Note: the PDK is modified. The flow below ran on ASAP7 with modified .lib files, in which the cells' delays, pin capacitances and power were randomly rescaled. The results are therefore not those of the original ASAP7. The other PDK files (.lef, .gds, wire RC) are unchanged.

### config.mk
export PLATFORM = asap7
export DESIGN_NAME = spi_master
export DESIGN_NICKNAME = d
export VERILOG_FILES = /design/src/rtl/spi_pkg.sv /design/src/rtl/spi_master_rx.sv /design/src/rtl/spi_master.sv
export SDC_FILE = /design/constraint.sdc
export NUM_CORES = 1
export LEC_CHECK = 0
export ABC_CLOCK_PERIOD_IN_PS = 349
export BUFFER_PORTS_ARGS = -buffer_cell BUFx3_ASAP7_75t_R
export CORE_ASPECT_RATIO = 0.6
export CORE_MARGIN = 0.75
export CORE_UTILIZATION = 54
export CORNER = TC
export CTS_CLUSTER_SIZE = 20
export DETAILED_ROUTE_END_ITERATION = 6
export HOLD_SLACK_MARGIN = 8.0
export PLACE_DENSITY_LB_ADDON = 0.3
export SYNTH_ARGS = -nofsm -noshare
export SYNTH_HDL_FRONTEND = slang
export SYNTH_HIERARCHICAL = 1
export SYNTH_MINIMUM_KEEP_SIZE = 0
export SYNTH_SLANG_ARGS = --single-unit
export TC_NLDM_LIB_FILES = /design/modified/asap7sc7p5t_AO_RVT_TT_nldm_211120.lib /design/modified/asap7sc7p5t_INVBUF_RVT_TT_nldm_220122.lib /design/modified/asap7sc7p5t_OA_RVT_TT_nldm_211120.lib /design/modified/asap7sc7p5t_SIMPLE_RVT_TT_nldm_211120.lib /design/modified/asap7sc7p5t_SEQ_RVT_TT_nldm_220123.lib
### constraint.sdc
# times in ps, capacitances in fF
create_clock -name clk -period 349 [get_ports clk]
set_clock_uncertainty 20 [all_clocks]
set_input_delay 69.8 -clock clk [delete_from_list [all_inputs] [get_ports clk]]
set_output_delay 69.8 -clock clk [all_outputs]
set_load 2 [all_outputs]
### src/rtl/spi_pkg.sv
// Shared constants for the SPI initiator: command encodings, frame sizes,
// FSM state encoding, and the command-sequence legality helper.
// No ports; imported by spi_master and spi_master_rx.
package spi_pkg;

  localparam logic [1:0] CMD_WR_ADDR = 2'b00;
  localparam logic [1:0] CMD_WR_DATA = 2'b01;
  localparam logic [1:0] CMD_RD_ADDR = 2'b10;
  localparam logic [1:0] CMD_RD_DATA = 2'b11;

  localparam int FRAME_BITS = 10;  // {cmd[1:0], din[7:0]}
  localparam int DATA_BITS  = 8;

  localparam logic [2:0] ST_IDLE  = 3'd0;
  localparam logic [2:0] ST_SEL   = 3'd1;
  localparam logic [2:0] ST_SHIFT = 3'd2;
  localparam logic [2:0] ST_TURN  = 3'd3;
  localparam logic [2:0] ST_RECV  = 3'd4;
  localparam logic [2:0] ST_STOP  = 3'd5;
  localparam logic [2:0] ST_GAP   = 3'd6;

  // A data command must directly follow its matching address command.
  function automatic logic seq_legal(input logic       prev_vld,
                                     input logic [1:0] prev_cmd,
                                     input logic [1:0] cmd);
    case (cmd)
      CMD_WR_DATA: return prev_vld && (prev_cmd == CMD_WR_ADDR);
      CMD_RD_DATA: return prev_vld && (prev_cmd == CMD_RD_ADDR);
      default:     return 1'b1;
    endcase
  endfunction

endpackage

### src/rtl/spi_master_rx.sv
// MISO deserialiser: shifts miso in MSB first while enabled, and captures the
// completed byte (including the bit arriving this cycle) when load_i is high.
// Ports: clk/rst_n, shift_en_i, load_i, miso_i in; data_o out (held between loads).
module spi_master_rx
  import spi_pkg::*;
(
  input  logic                 clk,
  input  logic                 rst_n,
  input  logic                 shift_en_i,
  input  logic                 load_i,
  input  logic                 miso_i,
  output logic [DATA_BITS-1:0] data_o
);

  logic [DATA_BITS-1:0] shift_q;
  logic [DATA_BITS-1:0] shift_d;
  logic [DATA_BITS-1:0] data_q;

  assign shift_d = {shift_q[DATA_BITS-2:0], miso_i};

  always_ff @(posedge clk or negedge rst_n) begin
    if (!rst_n) begin
      shift_q <= '0;
      data_q  <= '0;
    end else begin
      if (shift_en_i) shift_q <= shift_d;
      // Load from shift_d so the last bit lands in data_q on the same edge.
      if (load_i)     data_q  <= shift_d;
    end
  end

  assign data_o = data_q;

endmodule

### src/rtl/spi_master.sv
// SPI initiator: turns one {cmd, din} request into one slave frame on ss_n/mosi,
// and for read-data frames returns the byte shifted in on miso.
// Latency: 11 ss_n-low cycles (19+TURNAROUND for cmd 11), then GAP high cycles.
// Backpressure: start is only accepted while busy=0; no queueing.
// Ports: clk, rst_n, start, cmd[1:0], din[7:0], miso in;
//        busy, done, rx_data[7:0], rx_valid, err, ss_n, mosi out.
// Optional: SPI_MASTER_SEQ_CHECK_EN rejects out-of-order data commands with err.
module spi_master
  import spi_pkg::*;
#(
  parameter int TURNAROUND = 1,
  parameter int GAP        = 1
) (
  input  logic       clk,
  input  logic       rst_n,
  input  logic       start,
  input  logic [1:0] cmd,
  input  logic [7:0] din,
  output logic       busy,
  output logic       done,
  output logic [7:0] rx_data,
  output logic       rx_valid,
  output logic       err,
  output logic       ss_n,
  output logic       mosi,
  input  logic       miso
);

  localparam logic [3:0]  SHIFT_LAST = 4'(FRAME_BITS - 1);
  localparam logic [3:0]  RECV_LAST  = 4'(DATA_BITS - 1);
  localparam logic [3:0]  TURN_LAST  = 4'((TURNAROUND >= 1) ? TURNAROUND - 1 : 0);
  localparam logic [15:0] GAP_LAST   = 16'((GAP >= 2) ? GAP - 2 : 0);

  logic [2:0]            state_q, state_d;
  logic [3:0]            cnt_q, cnt_d;
  logic [15:0]           gap_q, gap_d;
  logic [FRAME_BITS-1:0] tx_q, tx_d;
  logic [1:0]            cmd_q, cmd_d;
  logic                  start_ok;

`ifdef SPI_MASTER_SEQ_CHECK_EN
  logic       hist_vld_q;
  logic [1:0] hist_cmd_q;
  logic       err_q;
  logic       seq_ok;

  assign seq_ok   = seq_legal(hist_vld_q, hist_cmd_q, cmd);
  assign start_ok = start && seq_ok;

  always_ff @(posedge clk or negedge rst_n) begin
    if (!rst_n) begin
      hist_vld_q <= 1'b0;
      hist_cmd_q <= 2'b00;
      err_q      <= 1'b0;
    end else begin
      err_q <= start && (state_q == ST_IDLE) && !seq_ok;
      if (start_ok && (state_q == ST_IDLE)) begin
        hist_vld_q <= 1'b1;
        hist_cmd_q <= cmd;
      end
    end
  end

  assign err = err_q;
`else
  assign start_ok = start;
  assign err      = 1'b0;
`endif

  always_comb begin
    state_d = state_q;
    cnt_d   = cnt_q;
    gap_d   = gap_q;
    tx_d    = tx_q;
    cmd_d   = cmd_q;
    case (state_q)
      ST_IDLE: begin
        if (start_ok) begin
          tx_d    = {cmd, din};
          cmd_d   = cmd;
          cnt_d   = 4'd0;
          state_d = ST_SEL;
        end
      end
      // SEL presents cmd[1] early without shifting; SHIFT then sends all 10 bits.
      ST_SEL: state_d = ST_SHIFT;
      ST_SHIFT: begin
        tx_d = {tx_q[FRAME_BITS-2:0], 1'b0};
        if (cnt_q == SHIFT_LAST) begin
          cnt_d = 4'd0;
          if (cmd_q != CMD_RD_DATA)  state_d = ST_STOP;
          else if (TURNAROUND == 0)  state_d = ST_RECV;
          else                       state_d = ST_TURN;
        end else begin
          cnt_d = cnt_q + 4'd1;
        end
      end
      ST_TURN: begin
        if (cnt_q == TURN_LAST) begin
          cnt_d   = 4'd0;
          state_d = ST_RECV;
        end else begin
          cnt_d = cnt_q + 4'd1;
        end
      end
      ST_RECV: begin
        if (cnt_q == RECV_LAST) begin
          cnt_d   = 4'd0;
          state_d = ST_STOP;
        end else begin
          cnt_d = cnt_q + 4'd1;
        end
      end
      ST_STOP: begin
        gap_d   = 16'd0;
        state_d = (GAP <= 1) ? ST_IDLE : ST_GAP;
      end
      ST_GAP: begin
        if (gap_q == GAP_LAST) state_d = ST_IDLE;
        else                   gap_d   = gap_q + 16'd1;
      end
      default: state_d = ST_IDLE;
    endcase
  end

  always_ff @(posedge clk or negedge rst_n) begin
    if (!rst_n) begin
      state_q <= ST_IDLE;
      cnt_q   <= 4'd0;
      gap_q   <= 16'd0;
      tx_q    <= '0;
      cmd_q   <= 2'b00;
    end else begin
      state_q <= state_d;
      cnt_q   <= cnt_d;
      gap_q   <= gap_d;
      tx_q    <= tx_d;
      cmd_q   <= cmd_d;
    end
  end

  // Outputs decode the state register directly so async reset clears them at once.
  assign ss_n     = !((state_q == ST_SEL) || (state_q == ST_SHIFT) ||
                      (state_q == ST_TURN) || (state_q == ST_RECV));
  assign mosi     = ((state_q == ST_SEL) || (state_q == ST_SHIFT)) && tx_q[FRAME_BITS-1];
  assign busy     = (state_q != ST_IDLE);
  assign done     = (state_q == ST_STOP);
  assign rx_valid = done && (cmd_q == CMD_RD_DATA);

  spi_master_rx u_rx (
    .clk        (clk),
    .rst_n      (rst_n),
    .shift_en_i (state_q == ST_RECV),
    .load_i     ((state_q == ST_RECV) && (cnt_q == RECV_LAST)),
    .miso_i     (miso),
    .data_o     (rx_data)
  );

endmodule

### asap7_excerpts/config.mk
# Some lines of asap7/config.mk
# A value set with ?= is a default, which the design's own settings replace.
export DONT_USE_CELLS          = *x1p*_ASAP7* *xp*_ASAP7*
export DONT_USE_CELLS          += SDF* ICG*
export PLACE_DENSITY ?= 0.60
export MIN_ROUTING_LAYER       ?= M2
export MIN_CLK_ROUTING_LAYER   ?= M4
export MAX_ROUTING_LAYER       ?= M7
### asap7_excerpts/tech.lef
# Some lines of asap7/lef/asap7_tech_1x_201209.lef
LAYER M1
  TYPE ROUTING ;
  DIRECTION VERTICAL ;
  PITCH 0.036 ;
  WIDTH 0.018 ;
END M1
LAYER M2
  TYPE ROUTING ;
  DIRECTION HORIZONTAL ;
  WIDTH 0.018 ;
  PITCH 0.045 0.036 ;
END M2
LAYER M3
  TYPE ROUTING ;
  DIRECTION VERTICAL ;
  PITCH 0.036 ;
  WIDTH 0.018 ;
END M3
LAYER M4
  TYPE ROUTING ;
  DIRECTION HORIZONTAL ;
  PITCH 0.048 ;
  WIDTH 0.024 ;
END M4
LAYER M5
  TYPE ROUTING ;
  DIRECTION VERTICAL ;
  PITCH 0.048 ;
  WIDTH 0.024 ;
END M5
LAYER M6
  TYPE ROUTING ;
  DIRECTION HORIZONTAL ;
  PITCH 0.064 ;
  WIDTH 0.032 ;
END M6
LAYER M7
  TYPE ROUTING ;
  DIRECTION VERTICAL ;
  PITCH 0.064 ;
  WIDTH 0.032 ;
  TYPE ROUTING ;
  DIRECTION VERTICAL ;
END M7
# Some lines of asap7/lef/asap7sc7p5t_28_R_1x_220121a.lef
SITE asap7sc7p5t
  CLASS CORE ;
  SIZE 0.054 BY 0.270 ;
END asap7sc7p5t
### asap7_excerpts/setRC.tcl
# Some lines of asap7/setRC.tcl
# Resistance in kohm and capacitance in fF, per um of wire. Final timing uses extracted values instead.
set_layer_rc -layer M2 -resistance 4.62311E-02 -capacitance 1.84542E-01
set_layer_rc -layer M3 -resistance 3.63251E-02 -capacitance 1.53955E-01
set_layer_rc -layer M4 -resistance 2.03083E-02 -capacitance 1.89434E-01
set_layer_rc -layer M5 -resistance 1.93005E-02 -capacitance 1.71593E-01
set_layer_rc -layer M6 -resistance 1.18619E-02 -capacitance 1.76146E-01
set_layer_rc -layer M7 -resistance 1.25311E-02 -capacitance 1.47030E-01
set_wire_rc -signal -resistance 3.23151E-02 -capacitance 1.73323E-01
set_wire_rc -clock -resistance 5.13971E-02 -capacitance 1.44549E-01
### asap7_excerpts/modified/cells.lib
/* modified .lib: these are not the original PDK's values */
/* An excerpt, not the whole library; the values are the modified ones that the flow read. It holds,
   for a selection of cell families, the type with the most instances after synthesis. Some cells of
   the worst setup path after layout are included. Some of that path's arcs have their delay table,
   with only the index points near the path's slews and loads. Further tables are examples, with
   their first few index points only. All files have the units and conditions of the first. Other
   cells, attributes and tables are omitted. */
/* /design/modified/asap7sc7p5t_AO_RVT_TT_nldm_211120.lib (modified) */
library (asap7sc7p5t_AO_RVT_TT_nldm_211120) {
  delay_model : table_lookup;
  capacitive_load_unit (1,ff);
  leakage_power_unit : "1pW";
  time_unit : "1ps";
  voltage_unit : "1V";
  input_threshold_pct_fall : 50;
  input_threshold_pct_rise : 50;
  nom_voltage : 0.7;
  output_threshold_pct_fall : 50;
  output_threshold_pct_rise : 50;
  slew_lower_threshold_pct_fall : 10;
  slew_lower_threshold_pct_rise : 10;
  slew_upper_threshold_pct_fall : 90;
  slew_upper_threshold_pct_rise : 90;
  lu_table_template (delay_template_7x7_x1) {
    variable_1 : input_net_transition;
    variable_2 : total_output_net_capacitance;
  }
  cell (AO21x1_ASAP7_75t_R) {
    area : 0.08748;
    leakage_power () {
      value : 163.8;
    }
    pin (Y) {
      direction : output;
      function : "(A1 * A2) + (B)";
      timing () {
        related_pin : "A1";
        timing_sense : positive_unate;
        timing_type : combinational;
        cell_rise (delay_template_7x7_x1) {
          index_1 ("5, 10, 20");
          index_2 ("0.72, 1.44, 2.88");
          values ( \
            "25.5793, 30.5999, 39.7228", \
            "27.279, 32.2971, 41.4116", \
            "30.4011, 35.4245, 44.5576" \
          );
        }
      }
    }
    pin (A1) {
      direction : input;
      capacitance : 0.472621;
    }
    pin (A2) {
      direction : input;
      capacitance : 0.484517;
    }
    pin (B) {
      direction : input;
      capacitance : 0.485126;
    }
  }
}
/* /design/modified/asap7sc7p5t_INVBUF_RVT_TT_nldm_220122.lib (modified) */
library (asap7sc7p5t_INVBUF_RVT_TT_nldm_211120) {
  lu_table_template (delay_template_7x7_x1) {
    variable_1 : input_net_transition;
    variable_2 : total_output_net_capacitance;
  }
  cell (BUFx2_ASAP7_75t_R) {
    area : 0.0729;
    leakage_power () {
      value : 185.539;
    }
    pin (Y) {
      direction : output;
      function : "A";
    }
    pin (A) {
      direction : input;
      capacitance : 0.587707;
    }
  }
  cell (BUFx3_ASAP7_75t_R) {
    area : 0.08748;
    pin (Y) {
      direction : output;
      function : "A";
      timing () {
        related_pin : "A";
        timing_sense : positive_unate;
        timing_type : combinational;
        cell_rise (delay_template_7x7_x1) {
          index_1 ("5, 10, 20, 40");
          index_2 ("1.44, 2.88, 5.76, 11.52");
          values ( \
            "13.4956, 15.6138, 19.3286, 26.2594", \
            "15.055, 17.1627, 20.8752, 27.8138", \
            "17.9514, 20.0381, 23.7257, 30.5899", \
            "22.5518, 24.7007, 28.45, 35.4006" \
          );
        }
      }
    }
    pin (A) {
      direction : input;
      capacitance : 0.692549;
    }
  }
  cell (INVx1_ASAP7_75t_R) {
    area : 0.04374;
    leakage_power () {
      value : 81.3425;
    }
    pin (Y) {
      direction : output;
      function : "!A";
      timing () {
        related_pin : "A";
        timing_sense : negative_unate;
        timing_type : combinational;
        cell_rise (delay_template_7x7_x1) {
          index_1 ("10, 20, 40");
          index_2 ("0.72, 1.44, 2.88");
          values ( \
            "7.39446, 9.87351, 14.716", \
            "9.85422, 12.9783, 17.9899", \
            "13.3364, 17.5938, 24.0007" \
          );
        }
      }
    }
    pin (A) {
      direction : input;
      capacitance : 0.632327;
    }
  }
}
/* /design/modified/asap7sc7p5t_OA_RVT_TT_nldm_211120.lib (modified) */
library (asap7sc7p5t_OA_RVT_TT_nldm_211120) {
  lu_table_template (delay_template_7x7_x1) {
    variable_1 : input_net_transition;
    variable_2 : total_output_net_capacitance;
  }
  power_lut_template (power_template_7x7_x1) {
    variable_1 : input_transition_time;
    variable_2 : total_output_net_capacitance;
  }
  cell (OA21x2_ASAP7_75t_R) {
    area : 0.10206;
    leakage_power () {
      value : 277.402;
    }
    pin (Y) {
      direction : output;
      function : "(A1 * B) + (A2 * B)";
      timing () {
        related_pin : "A1";
        timing_sense : positive_unate;
        timing_type : combinational;
        cell_rise (delay_template_7x7_x1) {
          index_1 ("5, 10");
          index_2 ("1.44, 2.88, 5.76");
          values ( \
            "28.1868, 33.115, 41.6688", \
            "30.2191, 35.144, 43.6872" \
          );
        }
      }
      internal_power () {
        related_pin : "B";
        when : "(!A1 * A2)";
        rise_power (power_template_7x7_x1) {
          index_1 ("5, 10");
          index_2 ("1.44, 2.88, 5.76");
          values ( \
            "0.197377, 0.206915, 0.216592", \
            "0.193169, 0.20242, 0.212344" \
          );
        }
      }
    }
    pin (A1) {
      direction : input;
      capacitance : 0.687808;
    }
    pin (A2) {
      direction : input;
      capacitance : 0.725265;
    }
    pin (B) {
      direction : input;
      capacitance : 0.710091;
    }
  }
}
/* /design/modified/asap7sc7p5t_SIMPLE_RVT_TT_nldm_211120.lib (modified) */
library (asap7sc7p5t_SIMPLE_RVT_TT_nldm_211120) {
  lu_table_template (delay_template_7x7_x1) {
    variable_1 : input_net_transition;
    variable_2 : total_output_net_capacitance;
  }
  power_lut_template (power_template_7x7_x1) {
    variable_1 : input_transition_time;
    variable_2 : total_output_net_capacitance;
  }
  cell (AND2x2_ASAP7_75t_R) {
    area : 0.08748;
    leakage_power () {
      value : 172.254;
    }
    pin (Y) {
      direction : output;
      function : "(A * B)";
      timing () {
        related_pin : "A";
        timing_sense : positive_unate;
        timing_type : combinational;
        cell_rise (delay_template_7x7_x1) {
          index_1 ("5, 10");
          index_2 ("1.44, 2.88");
          values ( \
            "20.7989, 24.6342", \
            "22.0954, 25.9191" \
          );
        }
      }
    }
    pin (A) {
      direction : input;
      capacitance : 0.594491;
    }
    pin (B) {
      direction : input;
      capacitance : 0.647376;
    }
  }
  cell (NAND2x1_ASAP7_75t_R) {
    area : 0.08748;
    leakage_power () {
      value : 147.802;
    }
    pin (Y) {
      direction : output;
      function : "(!A) + (!B)";
      timing () {
        related_pin : "A";
        timing_sense : negative_unate;
        timing_type : combinational;
        cell_rise (delay_template_7x7_x1) {
          index_1 ("5, 10, 20");
          index_2 ("0.72, 1.44");
          values ( \
            "12.4525, 16.0096", \
            "14.511, 18.1848", \
            "18.9008, 22.5054" \
          );
        }
      }
      internal_power () {
        related_pin : "B";
        rise_power (power_template_7x7_x1) {
          index_1 ("5, 10, 20");
          index_2 ("0.72, 1.44, 2.88");
          values ( \
            "0.188078, 0.19556, 0.201619", \
            "0.180679, 0.186541, 0.193321", \
            "0.173359, 0.177819, 0.184575" \
          );
        }
      }
    }
    pin (A) {
      direction : input;
      capacitance : 1.15851;
    }
    pin (B) {
      direction : input;
      capacitance : 1.15869;
    }
  }
  cell (NOR2x1_ASAP7_75t_R) {
    area : 0.08748;
    leakage_power () {
      value : 86.1659;
    }
    pin (Y) {
      direction : output;
      function : "(!A * !B)";
      timing () {
        related_pin : "A";
        timing_sense : negative_unate;
        timing_type : combinational;
        cell_rise (delay_template_7x7_x1) {
          index_1 ("5, 10");
          index_2 ("0.72, 1.44");
          values ( \
            "8.83134, 11.501", \
            "10.2621, 12.9529" \
          );
        }
      }
    }
    pin (A) {
      direction : input;
      capacitance : 1.11151;
    }
    pin (B) {
      direction : input;
      capacitance : 1.12907;
    }
  }
  cell (OR3x1_ASAP7_75t_R) {
    area : 0.08748;
    leakage_power () {
      value : 178.804;
    }
    pin (Y) {
      direction : output;
      function : "(A) + (B) + (C)";
    }
    pin (A) {
      direction : input;
      capacitance : 0.556018;
    }
    pin (B) {
      direction : input;
      capacitance : 0.519878;
    }
    pin (C) {
      direction : input;
      capacitance : 0.520147;
    }
  }
  cell (OR3x2_ASAP7_75t_R) {
    area : 0.10206;
    pin (Y) {
      direction : output;
      function : "(A) + (B) + (C)";
      timing () {
        related_pin : "B";
        timing_sense : positive_unate;
        timing_type : combinational;
        cell_fall (delay_template_7x7_x1) {
          index_1 ("5, 10");
          index_2 ("1.44, 2.88, 5.76, 11.52");
          values ( \
            "34.5911, 38.7818, 45.4733, 56.5914", \
            "35.7748, 39.9664, 46.6499, 57.8059" \
          );
        }
      }
    }
    pin (A) {
      direction : input;
      capacitance : 0.555972;
    }
    pin (B) {
      direction : input;
      capacitance : 0.518045;
    }
    pin (C) {
      direction : input;
      capacitance : 0.545642;
    }
  }
  cell (TIEHIx1_ASAP7_75t_R) {
    area : 0.04374;
    leakage_power () {
      value : 0.938211;
    }
    pin (H) {
      direction : output;
      function : "1";
    }
  }
  cell (XNOR2x2_ASAP7_75t_R) {
    area : 0.16038;
    leakage_power () {
      value : 219.979;
    }
    pin (Y) {
      direction : output;
      function : "(A * B) + (!A * !B)";
      timing () {
        related_pin : "A";
        timing_sense : positive_unate;
        timing_type : combinational;
        when : "B";
        cell_rise (delay_template_7x7_x1) {
          index_1 ("5, 10, 20");
          index_2 ("1.44, 2.88, 5.76");
          values ( \
            "28.8239, 33.6883, 42.0421", \
            "30.3436, 35.2075, 43.5629", \
            "33.3028, 38.1505, 46.4748" \
          );
        }
      }
    }
    pin (A) {
      direction : input;
      capacitance : 0.855936;
    }
    pin (B) {
      direction : input;
      capacitance : 0.827506;
    }
  }
}
/* /design/modified/asap7sc7p5t_SEQ_RVT_TT_nldm_220123.lib (modified) */
library (asap7sc7p5t_SEQ_RVT_TT_nldm_220123) {
  lu_table_template (delay_template_7x7) {
    variable_1 : input_net_transition;
    variable_2 : total_output_net_capacitance;
  }
  power_lut_template (passive_power_template_7x1) {
    variable_1 : input_transition_time;
  }
  cell (DFFASRHQNx1_ASAP7_75t_R) {
    area : 0.37908;
    leakage_power () {
      value : 323.182;
    }
    pin (QN) {
      direction : output;
      function : "IQN";
      timing () {
        related_pin : "CLK";
        timing_sense : non_unate;
        timing_type : rising_edge;
        cell_rise (delay_template_7x7) {
          index_1 ("10, 20, 40");
          index_2 ("0.72, 1.44");
          values ( \
            "72.0946, 79.146", \
            "76.6579, 83.7329", \
            "84.2455, 91.2988" \
          );
        }
      }
    }
    pin (CLK) {
      direction : input;
      capacitance : 0.467528;
      internal_power () {
        when : "(!D * !RESETN * !SETN * !QN)";
        rise_power (passive_power_template_7x1) {
          index_1 ("5, 10");
          values ( \
            "0.226962, 0.224492" \
          );
        }
      }
    }
    pin (D) {
      direction : input;
      capacitance : 0.567296;
    }
    pin (RESETN) {
      direction : input;
      capacitance : 0.747188;
    }
    pin (SETN) {
      direction : input;
      capacitance : 1.09024;
    }
    ff (IQN,IQNN) {
      clear : "!SETN";
      clocked_on : "CLK";
      next_state : "!D";
      preset : "!RESETN";
    }
  }
}
Results with the modified .lib:
-- Word-level counts from Yosys, hierarchy flattened
Cells that the tools add are included.
- register bits: 50
- input port bits: 14
- output and inout port bits: 14
- logic and storage cells: 60
- $add $sub $neg: 2
- eq/ne operators: 16
- multiplexer cells: 16
- reduce and logical (&&, ||, !) cells: 19
- operators with widths (operator ; number):
    case mux 16 bit (2 select lines) ; 1
    case mux 10 bit (2 select lines) ; 1
    two-way mux 3 bit ; 6
    case mux 3 bit (6 select lines) ; 1
    adder 16 x 1 -> 16 bit, second input constant ; 1
    logical NOT 16 bit ; 1
    two-way mux 16 bit ; 1
    two-way mux 4 bit ; 4
    case mux 4 bit (4 select lines) ; 1
    inequality test 2 bit, second input constant ; 7
    two-way mux 10 bit ; 1
    equality test 3 bit, second input constant ; 3
    AND reduction 2 bit ; 4
    equality test 3 x 2 -> 1 bit, second input constant ; 2
    AND reduction 5 bit ; 1
    adder 4 x 1 -> 4 bit, second input constant ; 1
    equality test 4 x 3 -> 1 bit, second input constant ; 1
    equality test 4 bit, second input constant ; 1
    logical NOT 4 bit ; 1
    nonzero test 2 bit ; 2
    nonzero test 4 bit ; 1
    equality test 3 x 1 -> 1 bit, second input constant ; 1
    logical AND 1 bit ; 3
    logical NOT 3 bit ; 1
    other kinds (4) ; 6

-- Depth between registers and ports, before layout
- word-level depth: 5
- gate-level depth with buffers: 9
- mapped depth without buffers: 6

-- Modules after synthesis
The synthesis kept the hierarchy.
- by module, submodules not included (module ; times used ; cells each ; area each (µm²) ; sequential area each (µm²)):
    spi_master ; 1 ; 240 ; 32.513 ; 13.268
    spi_master_rx ; 1 ; 64 ; 10.221 ; 5.686

-- Worst setup path before layout
OpenSTA, ideal clock, no wires.
- path kind: register to register
- start point: reg state_q[1]
- end point: reg cnt_q[3]
- library setup time: 10.4 ps
- arrival: 346.6 ps
- data required time: 318.6 ps
- setup slack: -28.0 ps
- stages on the path, launching flop included: 8
- path buffers: 1
- clock period less this slack: 377.0 ps
- path through: DFFASRHQNx1 -> NAND2x1 -> OR2x2 -> INVx2 -> AO32x1 -> AO21x1 -> AO32x1 -> BUFx2
- cells in the longest elaborated chain, start to end: 3
- elaborated cells between the ends (all ways): 8
- classes of those cells: eq/ne: 4; mux: 1; reduce/logical: 3
- ends and longest elaborated chain (element ; line ; RTL):
    start: declaration ; spi_master.sv:34 ; logic [2:0] state_q, state_d;
    start signal: assignment ; spi_master.sv:134 ; state_q <= state_d;
    equality test 3 x 2 -> 1 bit, or another cell as far along ; spi_master.sv:76 ; case (state_q)
    nonzero test 4 bit (no source line) or inequality test 2 bit (tied branches) ; n/a ;
    AND reduction 2 bit (no source line) ; n/a ;
    end signal: assignment ; spi_master.sv:135 ; cnt_q <= cnt_d;
    end: declaration ; spi_master.sv:35 ; logic [3:0] cnt_q, cnt_d;
Parallel ways exist; a longest one is shown, timed or not.
A chain may end at the register's enable or synchronous reset.

-- Final worst setup path
- start point: reg state_q[1]
- end point: out rx_valid
- cells in the longest elaborated chain, start to end: 2
- ends and longest elaborated chain (element ; line ; RTL):
    equality test 3 bit ; spi_master.sv:147 ; assign done = (state_q == ST_STOP);
    logical AND 1 bit ; spi_master.sv:148 ; assign rx_valid = done && (cmd_q == CMD_RD_DATA);
    end: declaration ; spi_master.sv:22 ; output logic rx_valid,
No other way between the ends.

-- Cells and area after synthesis, for the excerpt's cell types
- instances and area (library cell ; number ; total area (µm²)):
    DFFASRHQNx1 ; 50 ; 18.954
    INVx1 ; 35 ; 1.531
    NAND2x1 ; 27 ; 2.362
    OA21x2 ; 20 ; 2.041
    AO21x1 ; 20 ; 1.750
    NOR2x1 ; 18 ; 1.575
    BUFx2 ; 14 ; 1.021
    OR3x1 ; 13 ; 1.137
    AND2x2 ; 11 ; 0.962
    XNOR2x2 ; 4 ; 0.642
    BUFx3 ; 2 ; 0.175
    TIEHIx1 ; 2 ; 0.087
    types not in the excerpt (26) ; 88 ; 10.498
    all cells ; 304 ; 42.734

-- Slew, load and delay along the final worst setup path
Extracted parasitics: loads include the wires, and delays are computed at the effective capacitance, not at the whole load.
- path kind: register to output
- launch clock arrival: 50.6 ps
- arc by arc (library cell ; arc ; transitions ; input wire delay (ps) ; input slew (ps) ; fanout ; load capacitance (fF) ; cell delay (ps) ; output arrival (ps)):
    DFFASRHQNx1 ; CLK to QN ; rise to rise ; 0.0 ; 24.3 ; 1 ; 0.85 ; 79.5 ; 130.1
    BUFx3 ; A to Y ; rise to rise ; 0.1 ; 27.2 ; 7 ; 7.59 ; 27.2 ; 157.4
    INVx4 ; A to Y ; rise to fall ; 1.0 ; 24.6 ; 3 ; 2.83 ; 8.6 ; 167.0
    OR3x2 ; B to Y ; fall to fall ; 0.5 ; 9.5 ; 3 ; 2.95 ; 39.8 ; 207.3
    OR3x1 ; B to Y ; fall to fall ; 0.6 ; 20.4 ; 1 ; 1.13 ; 33.4 ; 241.3
    INVx1 ; A to Y ; fall to rise ; 0.2 ; 16.0 ; 1 ; 0.76 ; 9.0 ; 250.5
    BUFx3 ; A to Y ; rise to rise ; 0.0 ; 9.8 ; 1 ; 2.15 ; 16.0 ; 266.5
- arrival: 266.7 ps
- data required time: 259.2 ps
- setup slack: -7.5 ps

Results with the modified .lib:
==> flow_results.org <==
** Synth
- The Yosys step of the flow raised 33 warnings.
- Among all flip-flop cells after synthesis, the most frequent one is DFFASRHQNx1.
- After synthesis, the share of flip-flops with an asynchronous set or reset is 100.0%.
- Count of state elements after synthesis :: 50
- After synthesis, the mean cell area works out to 0.1406 sq um.
- The synthesized design spends more area on one cell type than any other, namely DFFASRHQNx1.
- Synthesized instance count :: 304
- Netlist area before placement :: 42.73 sq um
- In the post-synthesis netlist, the biggest area contributors are DFFASRHQNx1 44%, NAND2x1 5.5%, OA21x2 4.8%, AO21x1 4.1%, NOR2x1 3.7%.
- The synthesized design devotes to its leading area cell type 44.35% of total area.
- In this run, distinct cell masters in the synthesized netlist total 38.
- Register area share after synthesis :: 44.35%

** Drt
- M3 wire len :: 355 microns
- After detailed routing, the average wire length per cell comes to 1.622 microns.
- In this run the remaining antenna-violating nets after routing total 0.
- Sum of routed wire segments on M2 :: 327 microns
- Pre-antenna DRT Iters :: 4
- In the routed layout, each cell is associated on average with a via count of 6.705.
- Summed over all nets, wire length on M4 after detailed routing comes to 60 microns.
- Via Count :: 3,138
- After the first detailed-routing iteration, the DRC count stood at 117.
- After detailed routing, the total wire length is 759 microns.
- Post-route DRC :: 0

** Place
- Summing all placed instances gives a cell area of 49.25 sq um.
- Summed over all nets, the half-perimeter wirelength after detailed placement is 533.8 microns.
- RD Place Congestion :: 0.5638
- Worst-case setup slack after placement :: -1.920 ps
- The count of buffers added on input and output ports is 26.

** Clock network
- The clock drives 50 sinks.
- Counting the buffers created by CTS gives 5.
- Clock-pin slew was measured on the worst setup and hold paths at 24 ps.
- Maximum clock insertion buffer count :: 2
- Insertion delay to the later sink of the worst-skew pair :: 51 ps
- TritonCTS built the clock tree.
- CTS built an H-tree with a depth of 2.
- Root Buffer Master :: BUFx4

** Worst setup path
- Critical path's slowest cell :: DFFASRHQNx1
- The worst register-to-register path has a depth of 7.
- Together, buffers and inverters on the worst path number 4.
- Worst path arrival time :: 267 ps
- Crit-path max FO :: 7
- The worst setup path is launched from a flip-flop.
- The cell that appears most often on the critical path is BUFx3.
- Reg-to-Reg Start :: state_q[0]
- Cell breakdown of the critical path :: BUFx3 -> INVx4 -> OR3x2 -> OR3x1 -> INVx1 -> BUFx3
- By startpoint and endpoint, the worst setup path is classified as reg -> out.
- Endpoint required time on the critical path :: 259 ps
- In this design, the stage delay of the slowest critical-path cell is 80 ps.
- Worst setup slack for register-to-register paths :: 0.5 ps
- Capturing point of the worst reg2reg path :: cnt_q[3]
- Endpoint type of the worst setup path :: primary output
- The kind of cell with the highest combined delay along the critical path is flip-flops.

** Layout
- Multi-input gate area in the final layout :: 19.61 sq um
- 0 antenna diodes ended up in the layout.
- Final Core Density :: 67.96%
- At the end of the flow, the number of nets in the layout was 431.
- After routing the design area is 52.52 sq um.
- The layout has 382 filler cells.
- Registers take 18.95 sq um.
- From synthesis to final layout, the design area changed by 22.89%.
- Of the cells placed in the final design, the portion with a size suffix greater than 1 is 35.89%.
- Leaving out fill and tap cells, the most frequent cells in the layout are 72 x BUFx3, 50 x DFFASRHQNx1, 50 x TIEHIx1, 33 x INVx1, 27 x NAND2x1.
- Commonest non-fill, non-tap cell in the layout :: BUFx3

** STA
- Max-slew headroom :: 56.67%
- Of the available clock period, the critical path in the final layout requires 102.1%.
- RSZ-0062 raised after global routing :: true
- The number of endpoints with negative hold slack in the final report was 0.
- Setup violations remaining at the end of the flow were counted as 3.
- The number of slew-limit violations in the final report is 0.
- Slew of the pin with the lowest slew margin :: 138.6 ps
- Once routing completed, OpenROAD measured the worst setup slack at -7.470 ps.
- The worst path in the final design needs a cycle of 356.5 ps, including I/O delays and setup.
- The tightest hold path in the finished design has a slack of 10.22 ps.
- Top achievable clock speed :: 2805 MHz

** Floorplan
- The floorplan step defined a die boundary enclosing 108.9 sq um.
- Die span in y :: 8.390 microns
- Core region area :: 77.27 sq um
- The floorplan step set the die width to 12.98 microns.
- 28 I/O pins were placed.
- After floorplanning, the core was divided into 25 placement rows.
- Initial core utilization :: 55.30%

** GRT
- For this run the aggregate overflow at the end of global routing stands at 0.
- Global routing used 9.025% of the available tracks.
- Via count of the first global-routing pass :: 2,760
- The first global-routing pass estimated 1260 microns of wire.
- Pin count of the biggest net entering global routing :: 51

** Run
- Number of maximum-capacitance violations :: 0

** Run status
- Failing checks :: negative setup slack
- The run finished, with violations left.

** Power
- VDD IR max :: 4926 uV
- Leak Pwr :: 59.60 nW
- Power spread over the standard cell area amounts to 15,100 nW/um^2.
- The completed layout was analyzed and its total power is 0.0007929 W.

** Min path
- Min-Delay Path Class :: in -> async
sequential cells by signal, indices dropped and copies added, names as in the netlist:
| register | cells |
|---|---|
| cnt_q | 4 |
| u_rx/data_o | 8 |
| state_q | 3 |
| gap_q | 16 |
| cmd_q | 2 |
| tx_q | 10 |
| u_rx/shift_q | 7 |
cell families (layout without fill, tap and decap cells):
| group | Yosys count | count (layout) | share of synthesized area, % |
|---|---|---|---|
| AO/OA/AOI/OAI | 82 | 82 | 21.02 |
| buffers and inverters | 60 | 126 | 9.758 |
| AND/OR/NAND/NOR | 105 | 105 | 23.06 |
| XOR/XNOR | 4 | 4 | 1.501 |
| flip-flops | 50 | 50 | 44.35 |
| other | 3 | 51 | 0.3071 |
report_power, final:
| part | total, W | switching, W | internal [W] |
|---|---|---|---|
| Sequential | 0.000217 | 0.0000408 | 0.000176 |
| Combinational | 0.000445 | 0.000193 | 0.000252 |
| Clock | 0.000131 | 0.0000535 | 0.0000772 |
cell type report:
cell class | count | share of cell area (%)
inverters | 37 | 3.359
multi-input cells | 191 | 37.34
repair buffers | 81 | 14.35
clock buffers | 8 | 1.832
flip-flops and latches | 50 | 36.09
tie cells | 51 | 4.248
well taps | 50 | 2.776
metrics by stage:
stage | setup TNS [ps] | cells
global route | -58.15 | 468
floorplan | -50.75 | 352
CTS | -19.22 | 460
detailed placement | -4.996 | 439
finish | -19.24 | 468
global placement | 0 | 439
metal layers:
metal / vias to the layer above / share of wire [%] / track usage [%]
M6: 0 / 0 / 0
M1: 1198 / - / -
M3: 182 / 47 / 16.52
M4: 24 / 7.9 / 2.112
M2: 1734 / 43 / 23.64
M5: 0 / 2.0 / 1.962
M7: - / 0 / 0
Yosys cell counts, drive strengths merged (3+ instances only):
master,number
OA211,10
INV,37
XNOR2,4
NOR2,18
AOI21,10
AND3,10
OR2,4
AND2,11
OR3,13
OR5,3
OAI21,9
AO221,3
OR4,3
AND4,9
AO21,22
DFFASRHQN,50
NAND2,29
BUF,23
OA21,20
worst register-to-register path, stage by stage, from the launching register on:
cell         delay (ps)
DFFASRHQNx1          84
BUFx6f               23
INVx5                 7
BUFx6f               15
OR5x1                54
AO32x1               55
AO21x1               36
AO32x1               48
how the worst max path moves through the flow:
stage	endpoint	slack, ps	from	depth (start not counted)
finish	rx_valid	-7	state_q[1]	6
floorplan	cnt_q[3]	-24	state_q[1]	7
global placement	gap_q[14]	3	gap_q[6]	6
detailed placement	u_rx/data_o[4]	-2	cnt_q[0]	5
global route	rx_valid	-18	state_q[1]	6
CTS	rx_valid	-8	state_q[1]	6
what timing repair did:
action / in CTS / in global routing
endpoints found under the setup margin: 8 / 18
hold buffers: 1 / 0
pin swaps: 4 / 9
setup buffers: 12 / 8
gates resized for setup: 9 / 3
hold endpoints to repair: 50 / 0
Note: power is estimated with default switching activity, not from simulation.
